This run uses the ASAP7 PDK with modified .lib files. The gates' delay, capacitance and power values were changed, so the results differ from those of the original ASAP7. The other PDK files (.lef, .gds, wire RC) are unchanged.

<file path="src/rtl/cop_req_buf.sv">
// CPU->RS request FIFO (DEPTH entries, FWFT, >=1 cycle latency) and RS->CPU 2-entry response skid (1 cycle).
// Ready outputs are decoded only from registered counts, so a full buffer refuses a push even while popping.
`ifndef COP_INST_WIDTH
`define COP_INST_WIDTH 32
`endif
`ifndef COP_REG_WIDTH
`define COP_REG_WIDTH 64
`endif

module cop_req_buf #(
    parameter int DEPTH  = 4,
    parameter int INSN_W = `COP_INST_WIDTH,
    parameter int REG_W  = `COP_REG_WIDTH,
    parameter int CNT_W  = 5
) (
    input  logic              clk,
    input  logic              rst_n,
    input  logic              cpu_tpu_req_vld_i,
    output logic              cpu_tpu_req_rdy_o,
    input  logic [INSN_W-1:0] cpu_tpu_req_insn_i,
    input  logic [REG_W-1:0]  cpu_tpu_req_rs1_data_i,
    input  logic [REG_W-1:0]  cpu_tpu_req_rs2_data_i,
    input  logic [REG_W-1:0]  cpu_tpu_req_rs3_data_i,
    output logic              rs_req_vld_o,
    input  logic              rs_req_rdy_i,
    output logic [INSN_W-1:0] rs_req_insn_o,
    output logic [REG_W-1:0]  rs_req_rs1_data_o,
    output logic [REG_W-1:0]  rs_req_rs2_data_o,
    output logic [REG_W-1:0]  rs_req_rs3_data_o,
    input  logic              rs_resp_vld_i,
    output logic              rs_resp_rdy_o,
    input  logic [REG_W-1:0]  rs_resp_data_i,
    output logic              cpu_tpu_resp_vld_o,
    input  logic              cpu_tpu_resp_rdy_i,
    output logic [REG_W-1:0]  cpu_tpu_resp_data_o,
    output logic [CNT_W-1:0]  req_occupancy_o
);
    localparam int PW = $clog2(DEPTH);

    typedef struct packed {
        logic [INSN_W-1:0] insn;
        logic [REG_W-1:0]  rs1;
        logic [REG_W-1:0]  rs2;
        logic [REG_W-1:0]  rs3;
    } req_t;

    req_t             mem_q [DEPTH];
    logic [PW-1:0]    wr_ptr_q, wr_ptr_d, rd_ptr_q, rd_ptr_d;
    logic [CNT_W-1:0] count_q, count_d;
    logic             req_push, req_pop;
    req_t             req_in, req_head;

    logic [REG_W-1:0] resp_mem_q [2];
    logic             resp_wr_q, resp_wr_d, resp_rd_q, resp_rd_d;
    logic [1:0]       resp_cnt_q, resp_cnt_d;
    logic             resp_push, resp_pop;

    assign cpu_tpu_req_rdy_o = (count_q != CNT_W'(DEPTH));
    assign rs_req_vld_o      = (count_q != '0);
    assign req_push          = cpu_tpu_req_vld_i && cpu_tpu_req_rdy_o;
    assign req_pop           = rs_req_vld_o && rs_req_rdy_i;
    assign req_in            = {cpu_tpu_req_insn_i, cpu_tpu_req_rs1_data_i,
                                cpu_tpu_req_rs2_data_i, cpu_tpu_req_rs3_data_i};
    assign req_head          = mem_q[rd_ptr_q];
    assign req_occupancy_o   = count_q;

    assign rs_req_insn_o     = rs_req_vld_o ? req_head.insn : '0;
    assign rs_req_rs1_data_o = rs_req_vld_o ? req_head.rs1  : '0;
    assign rs_req_rs2_data_o = rs_req_vld_o ? req_head.rs2  : '0;
    assign rs_req_rs3_data_o = rs_req_vld_o ? req_head.rs3  : '0;

    // Pointers wrap on an explicit compare so DEPTH need not be a power of two.
    always_comb begin
        wr_ptr_d = wr_ptr_q;
        rd_ptr_d = rd_ptr_q;
        count_d  = count_q;
        if (req_push) wr_ptr_d = (wr_ptr_q == PW'(DEPTH - 1)) ? '0 : wr_ptr_q + 1'b1;
        if (req_pop)  rd_ptr_d = (rd_ptr_q == PW'(DEPTH - 1)) ? '0 : rd_ptr_q + 1'b1;
        case ({req_push, req_pop})
            2'b10:   count_d = count_q + 1'b1;
            2'b01:   count_d = count_q - 1'b1;
            default: count_d = count_q;
        endcase
    end

    always_ff @(posedge clk) begin
        if (!rst_n) begin
            wr_ptr_q <= '0;
            rd_ptr_q <= '0;
            count_q  <= '0;
        end else begin
            wr_ptr_q <= wr_ptr_d;
            rd_ptr_q <= rd_ptr_d;
            count_q  <= count_d;
        end
    end

    always_ff @(posedge clk) begin
        if (req_push) mem_q[wr_ptr_q] <= req_in;
    end

    assign rs_resp_rdy_o       = (resp_cnt_q != 2'd2);
    assign cpu_tpu_resp_vld_o  = (resp_cnt_q != 2'd0);
    assign resp_push           = rs_resp_vld_i && rs_resp_rdy_o;
    assign resp_pop            = cpu_tpu_resp_vld_o && cpu_tpu_resp_rdy_i;
    assign cpu_tpu_resp_data_o = cpu_tpu_resp_vld_o ? resp_mem_q[resp_rd_q] : '0;

    always_comb begin
        resp_wr_d  = resp_push ? ~resp_wr_q : resp_wr_q;
        resp_rd_d  = resp_pop  ? ~resp_rd_q : resp_rd_q;
        resp_cnt_d = resp_cnt_q;
        case ({resp_push, resp_pop})
            2'b10:   resp_cnt_d = resp_cnt_q + 1'b1;
            2'b01:   resp_cnt_d = resp_cnt_q - 1'b1;
            default: resp_cnt_d = resp_cnt_q;
        endcase
    end

    always_ff @(posedge clk) begin
        if (!rst_n) begin
            resp_wr_q  <= 1'b0;
            resp_rd_q  <= 1'b0;
            resp_cnt_q <= 2'd0;
        end else begin
            resp_wr_q  <= resp_wr_d;
            resp_rd_q  <= resp_rd_d;
            resp_cnt_q <= resp_cnt_d;
        end
    end

    always_ff @(posedge clk) begin
        if (resp_push) resp_mem_q[resp_wr_q] <= rs_resp_data_i;
    end
endmodule

</file>
<file path="config.mk">
export PLATFORM = asap7
export DESIGN_NAME = cop_req_buf
export DESIGN_NICKNAME = d
export VERILOG_FILES = /design/src/rtl/cop_req_buf.sv
export SDC_FILE = /design/constraint.sdc
export NUM_CORES = 1
export LEC_CHECK = 0
export ABC_CLOCK_PERIOD_IN_PS = 1060
export BUFFER_PORTS_ARGS = -buffer_cell BUFx2_ASAP7_75t_R
export CORE_MARGIN = 0.5
export CORE_UTILIZATION = 60
export CORNER = WC
export DETAILED_ROUTE_END_ITERATION = 8
export PLACE_DENSITY = 0.79
export RECOVER_POWER = 25
export SKIP_CTS_REPAIR_TIMING = 1
export SLEW_MARGIN = 20
export SYNTH_ARGS = -nofsm -noshare
export SYNTH_HDL_FRONTEND = slang
export SYNTH_SLANG_ARGS = --single-unit
export WC_NLDM_LIB_FILES = /design/modified/asap7sc7p5t_AO_RVT_SS_nldm_211120.lib /design/modified/asap7sc7p5t_INVBUF_RVT_SS_nldm_220122.lib /design/modified/asap7sc7p5t_OA_RVT_SS_nldm_211120.lib /design/modified/asap7sc7p5t_SIMPLE_RVT_SS_nldm_211120.lib /design/modified/asap7sc7p5t_SEQ_RVT_SS_nldm_220123.lib
</file>
<file path="constraint.sdc">
# times in ps, capacitances in fF
create_clock -name clk -period 1060 [get_ports clk]
set_clock_uncertainty 10 [all_clocks]
set_input_delay 159 -clock clk [delete_from_list [all_inputs] [get_ports clk]]
set_output_delay 159 -clock clk [all_outputs]
set_load 2 [all_outputs]
</file>
<file path="asap7_excerpts/config.mk">
# From asap7/config.mk (excerpt)
# The design's config.mk overrides what is set with ?=.
export DONT_USE_CELLS          = *x1p*_ASAP7* *xp*_ASAP7*
export DONT_USE_CELLS          += SDF* ICG*
export PLACE_DENSITY ?= 0.60
export MIN_ROUTING_LAYER       ?= M2
export MIN_CLK_ROUTING_LAYER   ?= M4
export MAX_ROUTING_LAYER       ?= M7
</file>
<file path="asap7_excerpts/tech.lef">
# From asap7/lef/asap7_tech_1x_201209.lef (excerpt)
LAYER M1
  TYPE ROUTING ;
  DIRECTION VERTICAL ;
  PITCH 0.036 ;
  WIDTH 0.018 ;
END M1
LAYER M2
  TYPE ROUTING ;
  DIRECTION HORIZONTAL ;
  WIDTH 0.018 ;
  PITCH 0.045 0.036 ;
END M2
LAYER M3
  TYPE ROUTING ;
  DIRECTION VERTICAL ;
  PITCH 0.036 ;
  WIDTH 0.018 ;
END M3
LAYER M4
  TYPE ROUTING ;
  DIRECTION HORIZONTAL ;
  PITCH 0.048 ;
  WIDTH 0.024 ;
END M4
LAYER M5
  TYPE ROUTING ;
  DIRECTION VERTICAL ;
  PITCH 0.048 ;
  WIDTH 0.024 ;
END M5
LAYER M6
  TYPE ROUTING ;
  DIRECTION HORIZONTAL ;
  PITCH 0.064 ;
  WIDTH 0.032 ;
END M6
LAYER M7
  TYPE ROUTING ;
  DIRECTION VERTICAL ;
  PITCH 0.064 ;
  WIDTH 0.032 ;
  TYPE ROUTING ;
  DIRECTION VERTICAL ;
END M7
# From asap7/lef/asap7sc7p5t_28_R_1x_220121a.lef (excerpt)
SITE asap7sc7p5t
  CLASS CORE ;
  SIZE 0.054 BY 0.270 ;
END asap7sc7p5t
</file>
<file path="asap7_excerpts/setRC.tcl">
# From asap7/setRC.tcl (excerpt)
# Resistance in kohm and capacitance in fF, per um of wire. Final timing uses extracted values instead.
set_layer_rc -layer M2 -resistance 4.62311E-02 -capacitance 1.84542E-01
set_layer_rc -layer M3 -resistance 3.63251E-02 -capacitance 1.53955E-01
set_layer_rc -layer M4 -resistance 2.03083E-02 -capacitance 1.89434E-01
set_layer_rc -layer M5 -resistance 1.93005E-02 -capacitance 1.71593E-01
set_layer_rc -layer M6 -resistance 1.18619E-02 -capacitance 1.76146E-01
set_layer_rc -layer M7 -resistance 1.25311E-02 -capacitance 1.47030E-01
set_wire_rc -signal -resistance 3.23151E-02 -capacitance 1.73323E-01
set_wire_rc -clock -resistance 5.13971E-02 -capacitance 1.44549E-01
</file>
<file path="asap7_excerpts/modified/cells.lib">
/* modified .lib: these are not the original PDK's values */
/* Excerpt of the modified library that the flow read. Cells: for some kinds of gate, the type with
   the most total area after synthesis of run 1. It also covers part of the worst setup path after
   synthesis of run 1. Delay tables are given for some arcs of that path, cut to the rows and
   columns near its slews and loads. Of an arc's conditions, only those that set its delay on the
   path are kept. The other tables are samples, cut to their first index points. Units and nominal
   conditions, the same in each file, are given once. Everything else is left out. */
/* /design/modified/asap7sc7p5t_AO_RVT_SS_nldm_211120.lib (modified) */
library (asap7sc7p5t_AO_RVT_SS_nldm_211120) {
  delay_model : table_lookup;
  capacitive_load_unit (1,ff);
  leakage_power_unit : "1pW";
  time_unit : "1ps";
  voltage_unit : "1V";
  input_threshold_pct_fall : 50;
  input_threshold_pct_rise : 50;
  nom_voltage : 0.63;
  output_threshold_pct_fall : 50;
  output_threshold_pct_rise : 50;
  slew_lower_threshold_pct_fall : 10;
  slew_lower_threshold_pct_rise : 10;
  slew_upper_threshold_pct_fall : 90;
  slew_upper_threshold_pct_rise : 90;
  lu_table_template (delay_template_7x7_x1) {
    variable_1 : input_net_transition;
    variable_2 : total_output_net_capacitance;
  }
  power_lut_template (power_template_7x7_x1) {
    variable_1 : input_transition_time;
    variable_2 : total_output_net_capacitance;
  }
  cell (AO21x1_ASAP7_75t_R) {
    area : 0.08748;
    leakage_power () {
      value : 797.785;
    }
    pin (Y) {
      direction : output;
      function : "(A1 * A2) + (B)";
      internal_power () {
        related_pin : "B";
        when : "(!A1 * !A2)";
        rise_power (power_template_7x7_x1) {
          index_1 ("5, 10");
          index_2 ("0.72, 1.44, 2.88");
          values ( \
            "0.0924755, 0.0955091, 0.0978275", \
            "0.0897968, 0.0929478, 0.0954853" \
          );
        }
      }
    }
    pin (A1) {
      direction : input;
      capacitance : 0.41675;
    }
    pin (A2) {
      direction : input;
      capacitance : 0.427884;
    }
    pin (B) {
      direction : input;
      capacitance : 0.428604;
    }
  }
  cell (AOI21x1_ASAP7_75t_R) {
    area : 0.11664;
    pin (Y) {
      direction : output;
      function : "(!A1 * !B) + (!A2 * !B)";
      timing () {
        related_pin : "A2";
        timing_sense : negative_unate;
        timing_type : combinational;
        cell_rise (delay_template_7x7_x1) {
          index_1 ("40, 80");
          index_2 ("0.36, 0.72, 1.44");
          values ( \
            "24.9516, 28.5526, 35.2465", \
            "30.8526, 35.3531, 43.6986" \
          );
        }
      }
    }
    pin (A1) {
      direction : input;
      capacitance : 0.833855;
    }
    pin (A2) {
      direction : input;
      capacitance : 0.717135;
    }
    pin (B) {
      direction : input;
      capacitance : 0.863743;
    }
  }
}
/* /design/modified/asap7sc7p5t_INVBUF_RVT_SS_nldm_220122.lib (modified) */
library (asap7sc7p5t_INVBUF_RVT_SS_nldm_211120) {
  lu_table_template (delay_template_7x7_x1) {
    variable_1 : input_net_transition;
    variable_2 : total_output_net_capacitance;
  }
  cell (BUFx2_ASAP7_75t_R) {
    area : 0.0729;
    leakage_power () {
      value : 886.373;
    }
    pin (Y) {
      direction : output;
      function : "A";
    }
    pin (A) {
      direction : input;
      capacitance : 0.460915;
    }
  }
  cell (BUFx6f_ASAP7_75t_R) {
    area : 0.1458;
    pin (Y) {
      direction : output;
      function : "A";
      timing () {
        related_pin : "A";
        timing_sense : positive_unate;
        timing_type : combinational;
        cell_rise (delay_template_7x7_x1) {
          index_1 ("20, 40");
          index_2 ("2.88, 5.76, 11.52");
          values ( \
            "39.3964, 45.0682, 55.1303", \
            "49.3457, 54.9815, 65.1885" \
          );
        }
      }
    }
    pin (A) {
      direction : input;
      capacitance : 1.01851;
    }
  }
  cell (INVx1_ASAP7_75t_R) {
    area : 0.04374;
    leakage_power () {
      value : 381.865;
    }
    pin (Y) {
      direction : output;
      function : "!A";
      timing () {
        related_pin : "A";
        timing_sense : negative_unate;
        timing_type : combinational;
        cell_fall (delay_template_7x7_x1) {
          index_1 ("40, 80, 160");
          index_2 ("0.72, 1.44, 2.88");
          values ( \
            "30.5369, 40.0069, 54.2711", \
            "41.1818, 54.8333, 74.8473", \
            "55.728, 74.5787, 102.157" \
          );
        }
      }
    }
    pin (A) {
      direction : input;
      capacitance : 0.4688;
    }
  }
}
/* /design/modified/asap7sc7p5t_OA_RVT_SS_nldm_211120.lib (modified) */
library (asap7sc7p5t_OA_RVT_SS_nldm_211120) {
  lu_table_template (delay_template_7x7_x1) {
    variable_1 : input_net_transition;
    variable_2 : total_output_net_capacitance;
  }
  cell (OA211x2_ASAP7_75t_R) {
    area : 0.11664;
    leakage_power () {
      value : 1414.17;
    }
    pin (Y) {
      direction : output;
      function : "(A1 * B * C) + (A2 * B * C)";
      timing () {
        related_pin : "C";
        timing_sense : positive_unate;
        timing_type : combinational;
        when : "(A1 * A2 * B)";
        cell_fall (delay_template_7x7_x1) {
          index_1 ("40, 80, 160");
          index_2 ("1.44, 2.88, 5.76");
          values ( \
            "77.8304, 85.0257, 96.3539", \
            "95.1461, 102.251, 113.583", \
            "125.543, 133.209, 144.975" \
          );
        }
      }
    }
    pin (A1) {
      direction : input;
      capacitance : 0.447993;
    }
    pin (A2) {
      direction : input;
      capacitance : 0.476589;
    }
    pin (B) {
      direction : input;
      capacitance : 0.361293;
    }
    pin (C) {
      direction : input;
      capacitance : 0.371404;
    }
  }
}
/* /design/modified/asap7sc7p5t_SIMPLE_RVT_SS_nldm_211120.lib (modified) */
library (asap7sc7p5t_SIMPLE_RVT_SS_nldm_211120) {
  lu_table_template (delay_template_7x7_x1) {
    variable_1 : input_net_transition;
    variable_2 : total_output_net_capacitance;
  }
  power_lut_template (power_template_7x7_x1) {
    variable_1 : input_transition_time;
    variable_2 : total_output_net_capacitance;
  }
  cell (AND3x1_ASAP7_75t_R) {
    area : 0.08748;
    leakage_power () {
      value : 708.666;
    }
    pin (Y) {
      direction : output;
      function : "(A * B * C)";
    }
    pin (A) {
      direction : input;
      capacitance : 0.449908;
    }
    pin (B) {
      direction : input;
      capacitance : 0.419129;
    }
    pin (C) {
      direction : input;
      capacitance : 0.418481;
    }
  }
  cell (AND4x1_ASAP7_75t_R) {
    area : 0.10206;
    pin (Y) {
      direction : output;
      function : "(A * B * C * D)";
      timing () {
        related_pin : "B";
        timing_sense : positive_unate;
        timing_type : combinational;
        cell_rise (delay_template_7x7_x1) {
          index_1 ("80, 160, 320");
          index_2 ("0.72, 1.44");
          values ( \
            "75.41, 84.173", \
            "91.9564, 100.886", \
            "116.921, 126.524" \
          );
        }
      }
    }
    pin (A) {
      direction : input;
      capacitance : 0.45351;
    }
    pin (B) {
      direction : input;
      capacitance : 0.418972;
    }
    pin (C) {
      direction : input;
      capacitance : 0.415993;
    }
    pin (D) {
      direction : input;
      capacitance : 0.431714;
    }
  }
  cell (FAx1_ASAP7_75t_R) {
    area : 0.20412;
    leakage_power () {
      value : 1896.89;
    }
    pin (CON) {
      direction : output;
      function : "(!A * !B) + (!A * !CI) + (!B * !CI)";
      timing () {
        related_pin : "B";
        timing_sense : negative_unate;
        timing_type : combinational;
        when : "(!A * CI)";
        cell_rise (delay_template_7x7_x1) {
          index_1 ("40, 80");
          index_2 ("0.72, 1.44, 2.88");
          values ( \
            "47.0464, 57.9514, 79.2411", \
            "59.8267, 72.3066, 93.5486" \
          );
        }
      }
    }
    pin (SN) {
      direction : output;
      function : "(A * B * !CI) + (A * !B * CI) + (!A * B * CI) + (!A * !B * !CI)";
    }
    pin (A) {
      direction : input;
      capacitance : 1.14337;
    }
    pin (B) {
      direction : input;
      capacitance : 1.25104;
    }
    pin (CI) {
      direction : input;
      capacitance : 0.949348;
    }
  }
  cell (NAND2x1_ASAP7_75t_R) {
    area : 0.08748;
    leakage_power () {
      value : 652.736;
    }
    pin (Y) {
      direction : output;
      function : "(!A) + (!B)";
      timing () {
        related_pin : "A";
        timing_sense : negative_unate;
        timing_type : combinational;
        cell_rise (delay_template_7x7_x1) {
          index_1 ("5, 10, 20");
          index_2 ("0.72, 1.44, 2.88");
          values ( \
            "25.5126, 33.6023, 49.4408", \
            "28.3149, 36.4741, 52.3783", \
            "34.3445, 42.4542, 58.3589" \
          );
        }
      }
    }
    pin (A) {
      direction : input;
      capacitance : 0.869405;
    }
    pin (B) {
      direction : input;
      capacitance : 0.868977;
    }
  }
  cell (NOR2x1_ASAP7_75t_R) {
    area : 0.08748;
    leakage_power () {
      value : 784.467;
    }
    pin (Y) {
      direction : output;
      function : "(!A * !B)";
      timing () {
        related_pin : "A";
        timing_sense : negative_unate;
        timing_type : combinational;
        cell_rise (delay_template_7x7_x1) {
          index_1 ("5, 10, 20");
          index_2 ("0.72, 1.44");
          values ( \
            "21.0565, 28.0781", \
            "23.521, 30.5947", \
            "27.7873, 34.9139" \
          );
        }
      }
      internal_power () {
        related_pin : "B";
        rise_power (power_template_7x7_x1) {
          index_1 ("5, 10, 20");
          index_2 ("0.72, 1.44");
          values ( \
            "0.11281, 0.114451", \
            "0.109785, 0.111754", \
            "0.107345, 0.108947" \
          );
        }
      }
    }
    pin (A) {
      direction : input;
      capacitance : 0.883793;
    }
    pin (B) {
      direction : input;
      capacitance : 0.898315;
    }
  }
  cell (OR3x1_ASAP7_75t_R) {
    area : 0.08748;
    leakage_power () {
      value : 648.94;
    }
    pin (Y) {
      direction : output;
      function : "(A) + (B) + (C)";
      timing () {
        related_pin : "B";
        timing_sense : positive_unate;
        timing_type : combinational;
        cell_fall (delay_template_7x7_x1) {
          index_1 ("20, 40, 80");
          index_2 ("0.72, 1.44");
          values ( \
            "89.8702, 100.745", \
            "98.4444, 109.348", \
            "113.217, 124.558" \
          );
        }
      }
    }
    pin (A) {
      direction : input;
      capacitance : 0.389917;
    }
    pin (B) {
      direction : input;
      capacitance : 0.362741;
    }
    pin (C) {
      direction : input;
      capacitance : 0.363111;
    }
  }
  cell (XNOR2x2_ASAP7_75t_R) {
    area : 0.16038;
    leakage_power () {
      value : 1705.58;
    }
    pin (Y) {
      direction : output;
      function : "(A * B) + (!A * !B)";
      timing () {
        related_pin : "A";
        timing_sense : positive_unate;
        timing_type : combinational;
        when : "B";
        cell_rise (delay_template_7x7_x1) {
          index_1 ("5, 10");
          index_2 ("1.44, 2.88");
          values ( \
            "41.2492, 48.8617", \
            "42.961, 50.5763" \
          );
        }
      }
    }
    pin (A) {
      direction : input;
      capacitance : 0.748819;
    }
    pin (B) {
      direction : input;
      capacitance : 0.712797;
    }
  }
}
/* /design/modified/asap7sc7p5t_SEQ_RVT_SS_nldm_220123.lib (modified) */
library (asap7sc7p5t_SEQ_RVT_SS_nldm_220123) {
  lu_table_template (delay_template_7x7) {
    variable_1 : input_net_transition;
    variable_2 : total_output_net_capacitance;
  }
  power_lut_template (passive_power_template_7x1) {
    variable_1 : input_transition_time;
  }
  cell (DFFHQNx1_ASAP7_75t_R) {
    area : 0.2916;
    leakage_power () {
      value : 2077.84;
    }
    pin (QN) {
      direction : output;
      function : "IQN";
      timing () {
        related_pin : "CLK";
        timing_sense : non_unate;
        timing_type : rising_edge;
        cell_rise (delay_template_7x7) {
          index_1 ("5, 10");
          index_2 ("1.44, 2.88, 5.76");
          values ( \
            "156.896, 182.546, 225.824", \
            "160.59, 186.252, 229.522" \
          );
        }
      }
    }
    pin (CLK) {
      direction : input;
      capacitance : 0.366243;
      internal_power () {
        when : "(!D * !QN)";
        fall_power (passive_power_template_7x1) {
          index_1 ("5, 10");
          values ( \
            "0.279807, 0.278503" \
          );
        }
      }
    }
    pin (D) {
      direction : input;
      capacitance : 0.430275;
    }
    ff (IQN,IQNN) {
      clocked_on : "CLK";
      next_state : "!D";
    }
  }
}
</file>
The following results are with the modified .lib, not the original.
Cells and area after synthesis of run 1, for the excerpt's cell types:

Cells by type
* DFFHQNx1: count 1040, area 303.264 um^2
* AO21x1: count 1027, area 89.842 um^2
* NOR2x1: count 1026, area 89.754 um^2
* BUFx2: count 966, area 70.421 um^2
* OA211x2: count 517, area 60.303 um^2
* NAND2x1: count 517, area 45.227 um^2
* INVx1: count 532, area 23.270 um^2
* BUFx6f: count 15, area 2.187 um^2
* AND3x1: count 8, area 0.700 um^2
* AOI21x1: count 5, area 0.583 um^2
* XNOR2x2: count 3, area 0.481 um^2
* FAx1: count 2, area 0.408 um^2
* OR3x1: count 4, area 0.350 um^2
* AND4x1: count 3, area 0.306 um^2
* types not in the excerpt (14): count 784, area 81.415 um^2
* total: count 6449, area 768.512 um^2

Worst setup path after synthesis of run 1, arc by arc:

No wires, ideal clock.

* kind: register to register
* clock arrival at the launching flip-flop: 0.0 ps

Arc by arc
* DFFHQNx1: timing arc CLK->QN, edge in and out rise->rise, input slew 0.0 ps, load capacitance 2.89 fF, cell delay 178.9 ps
* AND4x1: timing arc B->Y, edge in and out rise->rise, input slew 120.8 ps, load capacitance 1.02 fF, cell delay 87.5 ps
* BUFx6f: timing arc A->Y, edge in and out rise->rise, input slew 38.8 ps, load capacitance 6.13 fF, cell delay 55.0 ps
* AND2x2: timing arc B->Y, edge in and out rise->rise, input slew 32.3 ps, load capacitance 2.57 fF, cell delay 53.9 ps
* INVx2: timing arc A->Y, edge in and out rise->fall, input slew 37.9 ps, load capacitance 4.50 fF, cell delay 45.9 ps
* OA211x2: timing arc B->Y, edge in and out fall->fall, input slew 50.7 ps, load capacitance 0.46 fF, cell delay 74.1 ps
* BUFx2: timing arc A->Y, edge in and out fall->fall, input slew 22.5 ps, load capacitance 1.90 fF, cell delay 53.3 ps
* FAx1: timing arc CI->CON, edge in and out fall->rise, input slew 26.0 ps, load capacitance 0.90 fF, cell delay 41.3 ps
* INVx1: timing arc A->Y, edge in and out rise->fall, input slew 84.3 ps, load capacitance 1.57 fF, cell delay 57.8 ps
* FAx1: timing arc B->CON, edge in and out fall->rise, input slew 61.2 ps, load capacitance 0.47 fF, cell delay 49.7 ps
* INVx1: timing arc A->Y, edge in and out rise->fall, input slew 72.6 ps, load capacitance 1.09 fF, cell delay 45.9 ps
* OA211x2: timing arc C->Y, edge in and out fall->fall, input slew 48.3 ps, load capacitance 1.37 fF, cell delay 81.1 ps
* OR3x1: timing arc B->Y, edge in and out fall->fall, input slew 27.9 ps, load capacitance 0.72 fF, cell delay 93.2 ps
* AOI21x1: timing arc A2->Y, edge in and out fall->rise, input slew 42.6 ps, load capacitance 0.43 fF, cell delay 26.1 ps

* arrival time: 943.7 ps
* required time: 988.7 ps
* slack: 45.0 ps

The following results are with the modified .lib, not the original.
==> flow_metrics.tcl, run 1 <==
set metrics [dict create \
    tightest_slew_ps 648 \
    h-tree-depth 2 \
    ys_seq_area_frac 0.395 \
    yosys_register_bits 1040 \
    antenna_left 0 \
    grt_pass1_wl_mm 20.7 \
    antennaDiodeCount 0 \
    core_um2 1270 \
    ios 591 \
    dieArea_um2 1350 \
    slew_headroom -1.02 \
    worstHoldStart "rs_resp_data_i[38]" \
    drt-initial-drc-count 1311 \
    io_buffer_count 590 \
    critPathCapture "rs_req_rs2_data_o[36]" \
    drt-vias-per-instance 7.21 \
    hold_viol 0 \
    p_total_mw 3.90 \
    cts_made_buffers 58 \
    cts_root_buf "BUFx8" \
    setup_viol 252 \
    synth_cell_types 28 \
    crit_top_cell "BUFx12f" \
    rsz0062_at_grt "yes" \
    topRoutingLayerUsed "M6" \
    final_core_util 0.636 \
    avgSynthCellArea_um2 0.119 \
    fin_crit_ps 1115 \
    drive_gt1_frac 0.370 \
    synth_warnings 1 \
    fin_crit_sh 1.05 \
    setup.worst_path.end_class "output port" \
    ys.flop_type "DFFHQNx1" \
    clkSinkCount 1040 \
    cts.path.max_buffers 3 \
    crit_path_start_kind "register" \
    syn2layout_area_growth_pct 5.37 \
    nets 6845 \
    peakVddDrop_uv 1760 \
    gp_congestion 0.570 \
    fin_ws_ps -54.7 \
    violations "slew limit, setup timing" \
    worst-r2r-setup-slack_ps -48 \
    wl_per_cell_um 2.20 \
    wirelength_mm 15.3 \
    cts.clk_slew.worst_paths_ps 35 \
    synth_async_sr_flop_share 0 \
    powerDensity_nw_per_um2 4820 \
    die_y_um 36.8 \
    final_max_slew_viol_count 227 \
    first_pass_iters 5 \
    num-fill-cells 5777 \
    cts_tree "done" \
    timing.hold.ws_ps 17.9 \
    dr_wl_m3_mm 7.31 \
    drc 0 \
    postSynthCellCount 6449 \
    grt_pass1_vias 40900 \
    synth_fp_nets 6745 \
    cp_slowest_cell "DFFHQNx3" \
    status "complete, but fails checks" \
    dr_total_vias 49900 \
    slowest_delay_ps 256 \
    clk_latency_ps 250 \
    cp_max_fo 26 \
    track_usage 0.116 \
    wl_m2_mm 5.68 \
    r2r_cells 7 \
    drv_cap 0 \
    crit_type "reg2out" \
    place_hpwl_mm 8.81 \
    grt_overflow_total 0 \
    rows 132 \
    worstPathCellList "BUFx12f -> BUFx12f -> BUFx16f -> NAND2x1 -> OA211x2 -> OA21x2 -> BUFx2" \
    fmax_mhz 897 \
    min_path_type "in2reg" \
    grt_max_degree 72 \
    worstPathRequired_ps 891 \
    start_util 0.603 \
    wl_m4_mm 1.77 \
    critPathArrivalTime_ps 946 \
    fp.dieW_um 36.8 \
    rr_startpoint "resp_cnt_q[1]" \
    netlist_area_um2 769 \
    rr_endpoint "resp_mem_q[1][27]" \
    p_leak_nw 5600 \
]
-- cell families (layout without fill, tap and decap cells) --
kind of cell / Yosys count / count (layout) / synth area share
DFF: 1040 / 1040 / 0.395
adders and majority gates: 2 / 2 / 0.000531
and+or+nand+nor: 1569 / 1569 / 0.179
xor gates and xnor gates: 4 / 4 / 0.000835
buffers and inverters: 2049 / 2198 / 0.197
AOI/OAI and AO/OA: 1785 / 1785 / 0.228
-- worst min-delay path by stage --
| stage | endpoint | slack [ps] | cells past startpoint |
|---|---|---|---|
| global route | resp_mem_q[0][38] | -2 | 4 |
| global placement | rd_ptr_q[0] | 171 | 2 |
| finish | resp_mem_q[0][38] | 18 | 4 |
| detailed placement | rd_ptr_q[0] | 170 | 2 |
| CTS | resp_mem_q[1][51] | -92 | 2 |
| floorplan | register | 142 | 1 |
-- cell usage in the layout, fill, tap and decap left out, drive strengths merged --
| cell | instances |
|---|---|
| INV | 555 |
| BUF | 1639 |
| AND2 | 9 |
| FA | 2 |
| OR2 | 1 |
| OAI21 | 2 |
| XOR2 | 1 |
| AOI21 | 5 |
| OA211 | 517 |
| NAND2 | 518 |
| CKINVDC | 4 |
| AO22 | 1 |
| OR3 | 4 |
| AO221 | 1 |
| AOI211 | 2 |
| XNOR2 | 3 |
| AO21 | 1027 |
| AND4 | 3 |
| OA21 | 230 |
| NOR2 | 1026 |
| AND3 | 8 |
| DFFHQN | 1040 |
-- cells in the mapped netlist (2+ instances only) --
master / number / area [um2]
AND2x2: 7 / 0.612
AND2x4: 2 / 0.292
AND3x1: 8 / 0.700
AND4x1: 3 / 0.306
AO21x1: 1027 / 89.8
AOI211x1: 2 / 0.350
AOI21x1: 5 / 0.583
BUFx12f: 45 / 11.8
BUFx2: 966 / 70.4
BUFx3: 452 / 39.5
BUFx4f: 37 / 4.32
BUFx6f: 15 / 2.19
DFFHQNx1: 1040 / 303
FAx1: 2 / 0.408
INVx1: 532 / 23.3
INVx2: 2 / 0.117
NAND2x1: 517 / 45.2
NOR2x1: 1026 / 89.8
OA211x2: 517 / 60.3
OA21x2: 230 / 23.5
OAI21x1: 2 / 0.233
OR3x1: 4 / 0.350
XNOR2x2: 3 / 0.481
-- registers in the layout, summed over array words and instances, names as in the netlist, named ones only --
name	flops
mem_q	896
resp_mem_q	128
req_occupancy_o	5
rd_ptr_q	2
resp_cnt_q	2
wr_ptr_q	2
resp_rd_q	1
resp_wr_q	1
-- report_power, final --
group          switching (mW)  leakage [nW]  internal [mW]  total (mW)
combinational           0.939          3220           1.08        2.02
clock                   0.286           253          0.225       0.511
sequential              0.303          2130           1.07        1.37
-- layout make-up --
type	count	area [um2]	share of cell area
Clock buffer	86	23.1	0.0285
Clock inverter	23	3.03	0.00374
Inverter	534	23.6	0.0291
Multi-Input combinational cell	3360	314	0.388
Sequential cell	1040	303	0.375
Tap cell	331	9.65	0.0119
Timing Repair Buffer	1553	133	0.164
Timing Repair inverter	2	0.190	0.000234
-- through the flow --
| stage | std cells | setup WS, ps | cell area (um2) | setup TNS, ps |
|---|---|---|---|---|
| floorplan | 6449 | 45.0 | 769 | 0 |
| global route | 6929 | -90.4 | 810 | -18637 |
| finish | 6929 | -54.7 | 810 | -6763 |
| CTS | 6088 | -157 | 733 | -26950 |
| detailed placement | 5979 | 125 | 707 | 0 |
| global placement | 5979 | 131 | 707 | 0 |
-- worst max-delay path: cells and delay by family (launching register included) --
kind            cells  cell delay (ps)
simple gates        1               36
compound gates      2               97
buf+inv             4              282
flops               1              256
-- layer usage --
layer | global-route usage | vias up
M3 | 0.215 | 3214
M7 | 0 | -
M1 | - | 19900
M4 | 0.0350 | 487
M5 | 0.0366 | 2
M2 | 0.283 | 26400
M6 | 0 | 0
Power figures use the tool's default switching activity.
==> inputs of run 2 (changes only) <==
--- a/config.mk
+++ b/config.mk
@@ -7,6 +7,7 @@
 export LEC_CHECK = 0
 export ABC_CLOCK_PERIOD_IN_PS = 1060
 export BUFFER_PORTS_ARGS = -buffer_cell BUFx2_ASAP7_75t_R
+export CORE_ASPECT_RATIO = 1.4
 export CORE_MARGIN = 0.5
 export CORE_UTILIZATION = 60
 export CORNER = WC
The following results are with the modified .lib, not the original.
==> flow_metrics.tcl, run 2 (synthesis gave the netlist of run 1 again) <==
set metrics [dict create \
    ios 591 \
    largest-register "mem_q" \
    setup.worst_path.end_class "output port" \
    dr_total_vias 50400 \
    wl_m2_mm 5.58 \
    core_um2 1270 \
    final_cell_mix "1412 x BUFx2, 1037 x DFFHQNx1, 1027 x AO21x1, 1026 x NOR2x1, 531 x INVx1" \
    drt-vias-per-instance 7.10 \
    h-tree-depth 2 \
    io_buffer_count 590 \
    drc 0 \
    fp.dieW_um 31.2 \
    antennaDiodeCount 0 \
    status "complete, but fails checks" \
    fin_ws_ps -77.8 \
    start_util 0.604 \
    grt_max_degree 74 \
    drv_cap 0 \
    grt_overflow_total 0 \
    dr_wl_m3_mm 7.32 \
    drt-initial-drc-count 1088 \
    combPwrFrac 0.526 \
    power_switching_mw 1.54 \
    slowest_delay_ps 276 \
    crit_path_start_kind "register" \
    cts.clk_slew.worst_paths_ps 37 \
    crit_buf_inv 5 \
    worstPathRequired_ps 891 \
    worst-r2r-setup-slack_ps -50 \
    cp_top_family "buffers and inverters" \
    clkPwrFrac 0.122 \
    rows 156 \
    dieArea_um2 1350 \
    cts_root_buf "BUFx8" \
    cts_made_buffers 54 \
    powerDensity_nw_per_um2 4750 \
    critPathArrivalTime_ps 969 \
    cell_internal_pwr_mw 2.38 \
    largest_reg_flops 896 \
    peakVddDrop_uv 1640 \
    num-fill-cells 5605 \
    wirelength_mm 15.4 \
    rsz0062_at_grt "yes" \
    first_pass_iters 4 \
    wl_per_cell_um 2.17 \
    grt_pass1_vias 40500 \
    fin_crit_ps 1138 \
    gp_congestion 0.572 \
    die_y_um 43.3 \
    swShare 0.392 \
    p_leak_nw 5770 \
    min_path_type "in2reg" \
    cp_max_fo 7 \
    fin_area_um2 826 \
    fin_crit_sh 1.07 \
    final_common_cell "BUFx2" \
    grt_pass1_wl_mm 20.6 \
    seq_power_share 0.351 \
    syn2layout_area_growth_pct 7.52 \
    place_hpwl_mm 8.88 \
    dp_slack_ps 118 \
    slew_headroom -0.994 \
    track_usage 0.115 \
    clkSinkCount 1040 \
    clk_latency_ps 245 \
    cts_tree "done" \
    tightest_slew_ps 638 \
    drive_gt1_frac 0.390 \
    hold_viol 0 \
    final_core_util 0.650 \
    wl_m4_mm 2.19 \
    final_max_slew_viol_count 336 \
    nets 6956 \
    antenna_left 0 \
    crit_type "reg2out" \
    worstPathCellList "BUFx6f -> BUFx12f -> BUFx12f -> BUFx6f -> NAND2x1 -> OA211x2 -> OA21x2 -> BUFx2" \
    cts.path.max_buffers 3 \
    setup_viol 240 \
    cp_slowest_cell "DFFHQNx3" \
    violations "slew limit, setup timing" \
    p_total_mw 3.93 \
    place_area_um2 709 \
    fmax_mhz 879 \
]
==> run 2: cell type report <==
type                    count  area [um2]  area share
clock buffers              73        20.1      0.0244
clock inverters            27        3.25     0.00393
inverters                 534        23.5      0.0284
multi-input cells        3360         318       0.385
flip-flops and latches   1040         303       0.367
well taps                 391        11.4      0.0138
repair buffers           1670         147       0.178
==> run 2: worst paths after layout <==
path / from / end / depth (start not counted)
setup reg to reg: req_occupancy_o[1] / mem_q[0][120] / 9
hold / removal: cpu_tpu_req_rs1_data_i[52] / mem_q[0][180] / 5
setup / recovery: register / rs_req_rs1_data_o[55] / 8
hold reg to reg: rd_ptr_q[0] / register / 2
==> run 2: routing by layer <==
| metal | track usage | vias to the layer above | share of wire |
|---|---|---|---|
| M7 | 0 | - | 0 |
| M6 | 0 | 0 | 0 |
| M5 | 0.0222 | 0 | 0.022 |
| M4 | 0.0480 | 361 | 0.14 |
| M3 | 0.217 | 3324 | 0.47 |
| M2 | 0.282 | 26600 | 0.36 |
| M1 | - | 20100 | - |
==> run 2: power by group through the flow <==
stage / Combinational [mW] / Clock (mW) / Sequential [mW]
after global routing: 2.18 / 0.511 / 1.41
after CTS: 1.85 / 0.485 / 1.37
after global placement: 1.82 / 0 / 1.38
after detailed placement: 1.84 / 0 / 1.39
final: 2.07 / 0.481 / 1.38
after floorplan: 1.87 / 0 / 1.36
==> run 2: metrics by stage <==
stage	setup TNS (ps)	instances	hold slack, ps
after floorplan	0	6449	142
after global placement	0	6034	170
after detailed placement	0	6036	170
after CTS	-28243	6136	-92.5
after global routing	-26169	7095	-0.792
final	-10433	7095	19.0
==> run 2: worst min-delay path, stage by stage <==
cell     delay (ps)
BUFx2            37
BUFx2            47
INVx1            24
NAND2x1          24
OA21x2           29
==> inputs of run 3 (changes only) <==
--- a/config.mk
+++ b/config.mk
@@ -8,11 +8,11 @@
 export ABC_CLOCK_PERIOD_IN_PS = 1060
 export BUFFER_PORTS_ARGS = -buffer_cell BUFx2_ASAP7_75t_R
 export CORE_ASPECT_RATIO = 1.4
-export CORE_MARGIN = 0.5
-export CORE_UTILIZATION = 60
+export CORE_MARGIN = 2
+export CORE_UTILIZATION = 45
 export CORNER = WC
 export DETAILED_ROUTE_END_ITERATION = 8
-export PLACE_DENSITY = 0.79
+export PLACE_DENSITY = 0.62
 export RECOVER_POWER = 25
 export SKIP_CTS_REPAIR_TIMING = 1
 export SLEW_MARGIN = 20
The following results are with the modified .lib, not the original.
==> flow_metrics.tcl, run 3 (synthesis gave the netlist of run 1 again) <==
set metrics [dict create \
    status "complete, but fails checks" \
    violations "slew limit, setup timing" \
    wirelength_mm 17.0 \
    timing.hold.ws_ps 20.7 \
    grt_pass1_wl_mm 23.0 \
    fp.dieW_um 38.9 \
    nets 6531 \
    regArea_um2 303 \
    drt-initial-drc-count 1205 \
    r2r_cells 10 \
    start_util 0.454 \
    rr_startpoint "req_occupancy_o[3]" \
    worstPathRequired_ps 891 \
    crit_buf_inv 4 \
    cts_root_buf "BUFx16f" \
    place_area_um2 714 \
    powerDensity_nw_per_um2 4980 \
    final_common_cell "DFFHQNx1" \
    h-tree-depth 2 \
    min_to "mem_q[3][141]" \
    num-fill-cells 8309 \
    drive_gt1_frac 0.355 \
    cts_made_buffers 56 \
    antennaDiodeCount 0 \
    grt_pass1_vias 40100 \
    die_y_um 52.9 \
    final_core_util 0.483 \
    cp_max_fo 50 \
    clkSinkCount 1040 \
    tightest_slew_ps 347 \
    grt_max_degree 62 \
    peakVddDrop_uv 2180 \
    drt-vias-per-instance 7.10 \
    syn2layout_area_growth_pct 6.34 \
    setup_viol 109 \
    fin_crit_sh 1.03 \
    final_cell_mix "1037 x DFFHQNx1, 1027 x AO21x1, 1026 x NOR2x1, 836 x BUFx2, 531 x INVx1" \
    crit_path_start_kind "register" \
    rr_endpoint "mem_q[2][96]" \
    dr_total_vias 47800 \
    dp_cells 6128 \
    worstHoldStart "cpu_tpu_req_rs1_data_i[13]" \
    worstPathCellList "BUFx6f -> BUFx12f -> BUFx10 -> NAND2x2 -> OA211x2 -> OA21x2 -> BUFx2" \
    clk_latency_ps 207 \
    rows 180 \
    worst-r2r-setup-slack_ps 71 \
    io_buffer_count 590 \
    fin_ws_ps -29.6 \
    final_max_slew_viol_count 31 \
    critPathArrivalTime_ps 921 \
    wl_m2_mm 7.00 \
    drv_cap 0 \
    antenna_left 0 \
    cts.path.max_buffers 3 \
    dr_wl_m3_mm 7.73 \
    cts_tree "done" \
    cts.clk_slew.worst_paths_ps 33 \
    slowest_delay_ps 235 \
    ios 591 \
    largest-register "mem_q" \
    core_um2 1690 \
    crit_type "reg2out" \
    min_path_type "in2reg" \
    slew_headroom -0.0830 \
    fin_crit_ps 1090 \
    p_total_mw 4.07 \
    fmax_mhz 918 \
    hold_viol 0 \
    wl_m4_mm 1.84 \
    cp_top_family "buffers and inverters" \
    p_leak_nw 5880 \
    place_hpwl_mm 10.8 \
    setup.worst_path.end_class "output port" \
    first_pass_iters 4 \
    grt_overflow_total 0 \
    gp_congestion 0.558 \
    dieArea_um2 2060 \
    layout.cells.non_filler 6731 \
    largest_reg_flops 896 \
    track_usage 0.0868 \
    wl_per_cell_um 2.52 \
    multi_input_area_um2 320 \
    fin_area_um2 817 \
    rsz0062_at_grt "yes" \
    drc 0 \
    hold_depth 3 \
    cp_slowest_cell "DFFHQNx3" \
]
[run 3: changes by cell type in the layout (fill, tap and decap cells not counted), sizes merged]
cell  change
BUF     -415
INV       -9
[run 3: routing by layer]
metal / track usage / vias up
M7: 0 / -
M6: 0 / 0
M5: 0.0154 / 6
M4: 0.0417 / 327
M3: 0.165 / 2302
M2: 0.204 / 25900
M1: - / 19200
[run 3: metrics by stage]
stage | setup TNS [ps] | setup WS (ps)
2_1_floorplan | 0 | 45.0
3_3_place_gp | 0 | 22.1
3_5_place_dp | 0 | 44.7
4_1_cts | -18778 | -129
5_1_grt | -8495 | -74.8
6_report | -1264 | -29.6
[run 3: worst max-delay path by stage]
stage | start | endpoint | slack, ps | depth (start not counted)
after floorplan | req_occupancy_o[3] | req_occupancy_o[3] | 45 | 13
after global routing | register | rs_req_rs3_data_o[23] | -75 | 7
after global placement | req_occupancy_o[3] | req_occupancy_o[3] | 22 | 11
after detailed placement | req_occupancy_o[3] | req_occupancy_o[3] | 45 | 11
after CTS | req_occupancy_o[3] | rs_req_rs2_data_o[42] | -129 | 8
final | register | rs_req_rs1_data_o[47] | -30 | 7
[run 3: cell type report]
class / instances / share of cell area
sequential: 1040 / 0.371
inverter: 534 / 0.0288
clock buffer: 85 / 0.0346
clock inverter: 18 / 0.00296
tap: 451 / 0.0161
timing repair buffer: 1243 / 0.154
multi-input combinational: 3360 / 0.392
[run 3: worst reg2reg max path: cells and delay by family, from the launching register on]
kind	cells	stage delay, ps
DFF	1	199
AOI/OAI and AO/OA	2	77
and+or+nand+nor	3	177
buffers and inverters	5	477
[run 3: power by group]
group,leakage (nW),internal (mW),switching [mW]
clock,309,0.283,0.285
combinational,3450,1.15,0.969
sequential,2130,1.07,0.314
total,5880,2.50,1.57
